`config.mk`:
```
export PLATFORM = asap7
export DESIGN_NAME = instruction_fetch_phase
export DESIGN_NICKNAME = d
export VERILOG_FILES = /design/src/rtl/instruction_fetch_phase.sv
export SDC_FILE = /design/constraint.sdc
export NUM_CORES = 1
export LEC_CHECK = 0
export BUFFER_PORTS_ARGS = -buffer_cell BUFx2_ASAP7_75t_R
export CAP_MARGIN = 0
export CORE_MARGIN = 0.5
export CORE_UTILIZATION = 56
export CORNER = TC
export DETAILED_ROUTE_END_ITERATION = 8
export GPL_ROUTABILITY_DRIVEN = 0
export GPL_TIMING_DRIVEN = 0
export HOLD_SLACK_MARGIN = 8.0
export PLACE_DENSITY = 0.95
export SLEW_MARGIN = 15
export SYNTH_ARGS = -nofsm -noshare
export SYNTH_HDL_FRONTEND = slang
export SYNTH_SLANG_ARGS = --single-unit
export TNS_END_PERCENT = 10
```
`constraint.sdc`:
```
# times in ps, capacitances in fF
create_clock -name Clk -period 970 [get_ports Clk]
set_input_delay 97 -clock Clk [delete_from_list [all_inputs] [get_ports Clk]]
set_output_delay 97 -clock Clk [all_outputs]
set_load 0.5 [all_outputs]
```
`src/rtl/instruction_fetch_phase.sv`:
```
// MIPS IF stage: PC register, next-PC selection and the IF/ID pipeline register.
// Redirects flush IF/ID to a bubble; stalls from the hazard unit freeze PC and optionally IF/ID.
module instruction_fetch_phase #(
  parameter logic [31:0] RESET_PC = 32'h0000_0000,
  parameter logic [31:0] NOP_WORD = 32'h0000_0000
) (
  input  logic        Clk,
  input  logic        Reset,
  input  logic        PCWrite,
  input  logic        IF_IDWrite,
  input  logic        Branch,
  input  logic [31:0] BranchTarget,
  input  logic        Jump,
  input  logic [31:0] JumpTarget,
  input  logic        JumpRegister,
  input  logic [31:0] JumpRegTarget,
  input  logic [31:0] imem_data,
  output logic [31:0] imem_addr,
  output logic [31:0] instr_out,
  output logic [31:0] pc_out,
  output logic        valid_out
);

  logic [31:0] pc_q, pc_d;
  logic [31:0] instr_q, instr_d;
  logic [31:0] pcp4_q, pcp4_d;
  logic        valid_q, valid_d;

  logic [31:0] pc_plus4_s;
  logic [31:0] target_s;
  logic        redirect_s;

  // Redirect target selection: jr beats j beats branch.
  always_comb begin
    target_s   = BranchTarget;
    redirect_s = JumpRegister | Jump | Branch;
    if (JumpRegister) begin
      target_s = JumpRegTarget;
    end else if (Jump) begin
      target_s = JumpTarget;
    end else begin
      target_s = BranchTarget;
    end
  end

  // Next-state for PC and IF/ID; redirects are only honoured while the PC may advance.
  always_comb begin
    pc_plus4_s = pc_q + 32'd4;
    pc_d       = pc_q;
    instr_d    = instr_q;
    pcp4_d     = pcp4_q;
    valid_d    = valid_q;
    if (PCWrite && redirect_s) begin
      pc_d    = {target_s[31:2], 2'b00};
      instr_d = NOP_WORD;
      pcp4_d  = 32'd0;
      valid_d = 1'b0;
    end else begin
      if (PCWrite) begin
        pc_d = pc_plus4_s;
      end else begin
        pc_d = pc_q;
      end
      if (IF_IDWrite) begin
        instr_d = imem_data;
        pcp4_d  = pc_plus4_s;
        valid_d = 1'b1;
      end else begin
        instr_d = instr_q;
        pcp4_d  = pcp4_q;
        valid_d = valid_q;
      end
    end
  end

  // PC register.
  always_ff @(posedge Clk or negedge Reset) begin
    if (!Reset) begin
      pc_q <= RESET_PC;
    end else begin
      pc_q <= pc_d;
    end
  end

  // IF/ID pipeline register bank.
  always_ff @(posedge Clk or negedge Reset) begin
    if (!Reset) begin
      instr_q <= NOP_WORD;
      pcp4_q  <= 32'd0;
      valid_q <= 1'b0;
    end else begin
      instr_q <= instr_d;
      pcp4_q  <= pcp4_d;
      valid_q <= valid_d;
    end
  end

  assign imem_addr = pc_q;
  assign instr_out = instr_q;
  assign pc_out    = pcp4_q;
  assign valid_out = valid_q;

endmodule

```
-- Word-level counts from Yosys, hierarchy flattened
Index checks and enable logic that the tools add are counted.
- output and inout port bits: 97
- flip-flop bits (word level): 97
- memory bits (read-only): 0
- memories kept: 0
- bits in latches: 0
- input port bits: 135
- bits in writable memories: 0
- logic and storage cells: 20
- div/mod/pow operators: 0
- $lt $le $gt $ge: 0
- reductions and logical operators: 3
- shift-type cells: 0
- add/subtract/negate cells: 1
- equal/unequal tests: 0
- mux-type cells: 10
- bitwise logic cells: 2
- $mul: 0
- operators by type and width (operator ; number):
    $mux W32 ; 8
    $add A32 B3 Y32 const B ; 1
    $reduce_bool A2 Y1 ; 2
    $mux W1 ; 2
    $or A1 B1 Y1 ; 2
    $logic_and A1 B1 Y1 ; 1

-- Depth between registers and ports, before layout
Gate-level depths: netlist (run 1).
- depth in word-level cells: 4
- depth in mapped cells: 7
- mapped depth without buffers: 5

-- Worst setup path after synthesis (run 1)
Ideal clock, no wire load.
- kind: register to register
- start: register pc_q[6] (netlist: imem_addr[6])
- end: register pc_q[29] (netlist: imem_addr[29])
- data arrival time: 301.8 ps
- cell stages (with the launch flop): 8
- required time: 943.3 ps
- path buffers: 2
- library setup time: 26.7 ps
- slack: 641.4 ps
- clock period less this slack: 328.6 ps
- cell sequence: DFFASRHQNx1 OR4x1 BUFx6f OR3x2 OR4x1 BUFx6f OA211x2 AOI211x1
- word-level cells in the longest chain between the ends: 3
- RTL lines (item ; RTL line ; source):
    start: declaration ; 24 ; logic [31:0] pc_q, pc_d;
    start signal: assignment ; 81 ; pc_q <= pc_d;
    $add A32 B3 Y32 ; 48 ; pc_plus4_s = pc_q + 32'd4;
    $mux W32 ; 59 ; if (PCWrite) begin
    $mux W32 ; 53 ; if (PCWrite && redirect_s) begin
No other way between the ends. The select of a mux whose other input is x is not followed.
A chain may end at the register's enable or synchronous reset.

-- Worst setup path in the final report (run 1)
Ends and elaborated chain as after synthesis.

==> flow_summary_export.csv, run 1 <==
group,metric,value,unit
sta,hold_violations,0,
cells_and_area,final_nets,1096,
global_route,grt.total_usage,15.4,%
worst_setup_path,endpoint_kind,"flop",
outcome,status,"finished clean",
die,core_area,149,um^2
min_path,hold_class,"in2async",
detailed_routing,m4WireLength,418,um
sta,skew,4.87,ps
synthesis,ys_ff_latch,93,
sta,slew_violations,0,
die,dieArea,178,um^2
synthesis,ys_seq_area_share,41.3,%
clock_network,cts_buffer_depth,2,
synthesis,synth_ff_type,"DFFASRHQNx1",
cells_and_area,fin_util,74.1,%
detailed_routing,drcViolationCount,0,
sta,layout_setup_ws,615,ps
worst_setup_path,rr_startpoint,"imem_addr[6]",
clock_network,post-cts-setup-buffers,0,
die,io-pin-count,232,
cells_and_area,layout-drive-gt1-share,43.2,%
detailed_routing,wl_per_cell,2.14,um
sta,relSlewSlack,69.9,%
die,rows,45,
synthesis,synth_cell_types,34,
worst_setup_path,r2r_setup_slack,615,ps
sta,setup_violations,0,
worst_setup_path,crit_required,1019,ps
synthesis,async_flop_share,100,%
sta,max_freq,2820,MHz
synthesis,avgSynthCellArea,0.134,um^2
worst_setup_path,critPathLaunch,"imem_addr[6]",
pwr,total_power,0.277,mW
synthesis,yosysWarnings,1,
worst_setup_path,crit_slowest_cell,"DFFASRHQNx1",
clock_network,cts_resized,0,
sta,max_slew.worst_pin.slew,96.4,ps
global_route,grt_pass1_wl,3460,um
global_route,grt_max_degree,40,
pwr,irDropWorstVdd,0.771,mV
pwr,p_leak,72.2,nW
detailed_routing,vias,7821,
clock_network,root_buffer,"BUFx4",
cells_and_area,area_growth,29.5,%
die,die_y,13.3,um
synthesis,syn_inst,635,
clock_network,cts_buffers,9,
clock_network,clock_sinks,93,
cells_and_area,seqCellArea,35.3,um^2
clock_network,cts_tree,"done",
worst_setup_path,crit_chain,"OR4x1 > BUFx6f > OR3x2 > OR4x1 > BUFx6f > OA211x2 > AOI211x1",
worst_setup_path,max_stage_delay,84,ps
run,cap_violations,0,
die,initial_core_util,57.3,%
detailed_routing,m2_length,674,um
placement,place_ws,615,ps
worst_setup_path,criticalPathCategory,"reg2reg",
synthesis,synth_area,85.3,um^2
sta,tns,0,ps
detailed_routing,dr_wl_m3,1090,um
placement,port_buffers,218,
cells_and_area,num-fill-cells,761,
clock_network,cts_hold_buf,0,
cells_and_area,final_common_cell,"BUFx2",
sta,min_period,355,ps
global_route,overflow,0,
clock_network,cts-htree-levels,3,
sta,min_period_over_period,36.6,%
worst_setup_path,arrival,403,ps
detailed_routing,ant_nets,0,
sta,whs,29.7,ps
clock_network,clkSlewWorstSetupHoldPaths,30,ps
cells_and_area,mostFrequentLayoutCells,"268 x BUFx2, 100 x INVx1, 93 x DFFASRHQNx1, 93 x TIEHIx1, 55 x OA211x2",
cells_and_area,n_antenna_cell,0,
detailed_routing,routed_wl,2260,um
placement,dp.final_hpwl,1780,um
worst_setup_path,start_kind,"flop",
clock_network,insertion_delay,67,ps
worst_setup_path,path_max_fanout,10,
die,fp.dieW,13.3,um
detailed_routing,first_iter_violations,203,
detailed_routing,vias_per_cell,7.41,
sta,rsz0062_at_grt,"false",
detailed_routing,firstDrtPassIters,4,
cells_and_area,multi_input_area,41.3,um^2
global_route,grt_pass1_vias,7099,
pwr,powerDensity,2510,mW/mm^2
==> cell type report <==
type                            instances  area share [%]
Tap cell                               90            2.38
Clock inverter                          5           0.462
Clock buffer                           11            1.18
Multi-Input combinational cell        384            37.4
Inverter                              100            3.96
Tie cell                               97            3.84
Buffer                                 56            3.87
Timing Repair Buffer                  220            15.0
Sequential cell                        93            31.9
==> synth_stat cells, types with 2 or more instances <==
library cell | n | area (um^2)
OA22x2 | 3 | 0.437
AO31x2 | 2 | 0.467
OA211x2 | 55 | 6.42
BUFx6f | 2 | 0.292
AO21x1 | 36 | 3.15
AO32x1 | 23 | 2.68
XNOR2x2 | 4 | 0.642
OAI21x1 | 11 | 1.28
AOI211x1 | 5 | 0.875
BUFx3 | 3 | 0.262
OAI22x1 | 3 | 0.437
AO22x1 | 12 | 1.57
AND5x1 | 2 | 0.233
OR2x2 | 15 | 1.31
NOR2x1 | 28 | 2.45
DFFASRHQNx1 | 93 | 35.3
NOR3x1 | 3 | 0.481
BUFx2 | 51 | 3.72
AOI221x1 | 4 | 0.816
INVx1 | 100 | 4.37
OR4x1 | 19 | 1.94
OR3x1 | 17 | 1.49
AND2x2 | 21 | 1.84
AND3x1 | 13 | 1.14
AO221x1 | 29 | 4.23
NAND2x1 | 51 | 4.46
OA21x2 | 23 | 2.35
==> metal layers <==
| metal | GRT usage, % | part of all wire [%] | vias up |
|---|---|---|---|
| M5 | 4.54 | 3.6 | 2 |
| M6 | 0 | 0 | 0 |
| M3 | 31.1 | 48 | 877 |
| M1 | - | - | 2790 |
| M7 | 0.0322 | 0 | - |
| M2 | 33.8 | 30 | 4025 |
| M4 | 6.12 | 19 | 127 |
==> worst max-delay path, delay by kind of cell (launching register included) <==
kind	cells	cell delay, ps
and+or+nand+nor	3	146
AOI/OAI and AO/OA	2	48
DFF	1	84
buffers and inverters	2	54
==> kinds of logic after synthesis <==
family / after synthesis / share of synthesized area [%]
XOR/XNOR: 4 / 0.752
buffers and inverters: 156 / 10.1
flip-flops: 93 / 41.3
AND/OR/NAND/NOR: 171 / 18.2
other: 2 / 0.103
AO/OA/AOI/OAI: 209 / 29.5
==> flip-flops by register name, summed over array words and instances (netlist names) <==
signal,count
instr_out,32
imem_addr,30
pc_out,30
valid_out,1
==> stage by stage <==
| step | std cells | area [um^2] |
|---|---|---|
| 2_1_floorplan | 730 | 89.4 |
| 3_3_place_gp | 1038 | 108 |
| 3_5_place_dp | 1040 | 109 |
| 4_1_cts | 1056 | 110 |
| 5_1_grt | 1056 | 110 |
| 6_report | 1056 | 110 |
==> final timing paths <==
| path | to | cells past startpoint |
|---|---|---|
| max | imem_addr[29] | 7 |
| min | pc_out[28] | 1 |
| max reg2reg | imem_addr[29] | 7 |
| min reg2reg | pc_out[29] | 2 |
| max in group asynchronous | instr_out[20] | 3 |
| min in group Clk | instr_out[4] | 2 |
==> report_power, final <==
part / internal, mW / switching [mW]
Clock: 0.0278 / 0.0414
Sequential: 0.102 / 0.0119
Combinational: 0.0491 / 0.0450
Note: power is estimated with default switching activity, not from simulation.
==> run 2, diff against run 1 <==
Settings changed: CORE_UTILIZATION 56 to 47, PLACE_DENSITY 0.95 to 0.86.
Clock period 970 ps to 320 ps, I/O delays scaled along.
==> run 2 against run 1 <==
The flow now finishes with violations (setup timing). Clock power rose to 3.2 times the previous value. Global-route usage is 1.5 points lower. Wire length rose by 8.0%. Count of clock-buffer cells in the layout up 2. Hold slack lost 20 ps. Critical endpoint is now imem_addr[27]. Largest cell class unchanged.
==> flow_summary_export.csv, run 2 (same netlist as run 1, synthesis figures left out) <==
group,metric,value,unit
die,io-pin-count,232,
sta,min_period,326,ps
detailed_routing,vias,8063,
sta,rsz0062_at_grt,"true",
sta,max_freq,3070,MHz
pwr,clkPwrFrac,25.4,%
sta,tns,-13.7,ps
detailed_routing,dr_wl_m3,1180,um
clock_network,clock_sinks,93,
cells_and_area,multi_input_area,41.3,um^2
pwr,irDropWorstVdd,2.81,mV
detailed_routing,m4WireLength,388,um
outcome,failed_checks,"setup timing",
sta,skew,6.31,ps
die,dieArea,209,um^2
min_path,min_path_cells,5,
cells_and_area,area_growth,37.0,%
global_route,grt.total_usage,13.9,%
cells_and_area,final_common_cell,"BUFx2",
cells_and_area,seqCellArea,35.3,um^2
die,initial_core_util,48.1,%
placement,postPlaceCellArea,109,um^2
detailed_routing,m2_length,773,um
pwr,p_int,0.578,mW
min_path,min_from,"JumpRegTarget[20]",
sta,layout_setup_ws,-6.14,ps
outcome,status,"finished, violations left",
clock_network,cts-htree-levels,3,
clock_network,root_buffer,"BUFx4",
cells_and_area,largest_register_ff_count,32,
global_route,grt_pass1_vias,7281,
pwr,powerDensity,7520,mW/mm^2
detailed_routing,ant_nets,0,
cells_and_area,layout-drive-gt1-share,47.5,%
global_route,grt_pass1_wl,3700,um
sta,max_slew.worst_pin.slew,128,ps
pwr,p_leak,78.6,nW
detailed_routing,vias_per_cell,7.06,
run,cap_violations,0,
pwr,power.switching,0.301,mW
worst_setup_path,rr_startpoint,"imem_addr[19]",
cells_and_area,num-fill-cells,919,
detailed_routing,wl_per_cell,2.14,um
clock_network,cts_buffer_depth,2,
worst_setup_path,r2r-end,"imem_addr[27]",
worst_setup_path,worst_r2r_path_depth,6,
pwr,power_frac_comb,36.2,%
min_path,min_to,"imem_addr[20]",
die,die_y,14.5,um
min_path,hold_class,"in2reg",
clock_network,cts_tree,"done",
clock_network,clkSlewWorstSetupHoldPaths,32,ps
sta,slew_violations,0,
sta,hold_violations,0,
cells_and_area,fin_area,117,um^2
detailed_routing,firstDrtPassIters,4,
clock_network,cts_buffers,9,
worst_setup_path,r2r_setup_slack,-6,ps
sta,min_period_over_period,102,%
die,fp.dieW,14.5,um
pwr,p_seq_share,38.4,%
pwr,switching_share,34.2,%
die,rows,49,
worst_setup_path,path_max_fanout,8,
detailed_routing,first_iter_violations,267,
cells_and_area,final_nets,1174,
sta,setup_violations,3,
worst_setup_path,start_kind,"flop",
cells_and_area,n_antenna_cell,0,
detailed_routing,drcViolationCount,0,
worst_setup_path,arrival,392,ps
global_route,overflow,0,
clock_network,insertion_delay,68,ps
cells_and_area,mostFrequentLayoutCells,"334 x BUFx2, 100 x INVx1, 93 x DFFASRHQNx1, 93 x TIEHIx1, 55 x OA211x2",
global_route,grt_max_degree,41,
worst_setup_path,crit_required,386,ps
worst_setup_path,endpoint_kind,"flop",
placement,place_ws,-35.8,ps
die,core_area,177,um^2
sta,relSlewSlack,60.1,%
placement,dp.final_hpwl,1820,um
worst_setup_path,criticalPathCategory,"reg2reg",
detailed_routing,routed_wl,2440,um
placement,port_buffers,218,
[run 2: changes by cell type in the layout (fill, tap and decap cells not counted)]
cell,delta
BUFx24,+1
BUFx16f,-1
BUFx8,+1
INVx4,+1
BUFx10,+1
BUFx3,+12
OR4x2,+1
INVx5,-3
BUFx2,+66
OR4x1,-1
[run 2: metrics by stage]
| stage | utilization, % | power (mW) | hold WS, ps | std cells |
|---|---|---|---|---|
| floorplan | - | 0.526 | 10.8 | 730 |
| global placement | 61.1 | 0.630 | 67.0 | 1046 |
| detailed placement | 61.5 | 0.636 | 47.2 | 1048 |
| CTS | 65.2 | 0.873 | 8.03 | 1125 |
| global route | 65.9 | 0.905 | 8.39 | 1142 |
| finish | 65.9 | 0.879 | 9.54 | 1142 |
[run 2: power by group through the flow]
stage                     Clock (mW)  Sequential, mW  Combinational (mW)
after CTS                      0.225           0.337               0.311
final                          0.224           0.337               0.318
after detailed placement           0           0.352               0.284
after global routing           0.233           0.340               0.332
after global placement             0           0.351               0.278
after floorplan                    0           0.346               0.180
[run 2: critical path: stages, from the launching register on]
cell and delay [ps]:
DFFASRHQNx1 61, BUFx2 33, OR4x1 50, OR3x1 41
OR4x2 58, AO33x2 47, AO221x1 31
[run 2: final cells by class]
cell class | count | share of cell area, %
plain buffers | 56 | 3.66
multi-input cells | 384 | 35.4
well taps | 98 | 2.45
inverters | 100 | 3.74
repair buffers | 298 | 19.3
flip-flops and latches | 93 | 30.2
clock inverters | 3 | 0.250
clock buffers | 13 | 1.44
tie cells | 97 | 3.63
[run 2: how the worst max path moves through the flow]
stage / start / end / cells after the start
floorplan: imem_addr[6] / imem_addr[29] / 7
global placement: imem_addr[6] / imem_addr[29] / 7
detailed placement: imem_addr[6] / imem_addr[29] / 7
CTS: imem_addr[8] / imem_addr[29] / 7
global route: imem_addr[7] / imem_addr[29] / 7
finish: imem_addr[19] / imem_addr[27] / 6
[run 2: per-layer routing]
metal	vias to the layer above	part of all wire, %	GRT usage [%]
M7	-	0	0
M1	2946	-	-
M6	2	0.041	0
M4	125	16	4.55
M5	5	3.7	4.12
M3	816	48	28.1
M2	4169	32	31.4
[run 2: what timing repair did]
item	CTS	global route
gates resized for setup	1	0
endpoints found under the hold margin	68	17
setup buffers	12	0
pin swaps	1	4
endpoints found under the setup margin	28	17
hold buffers	49	17
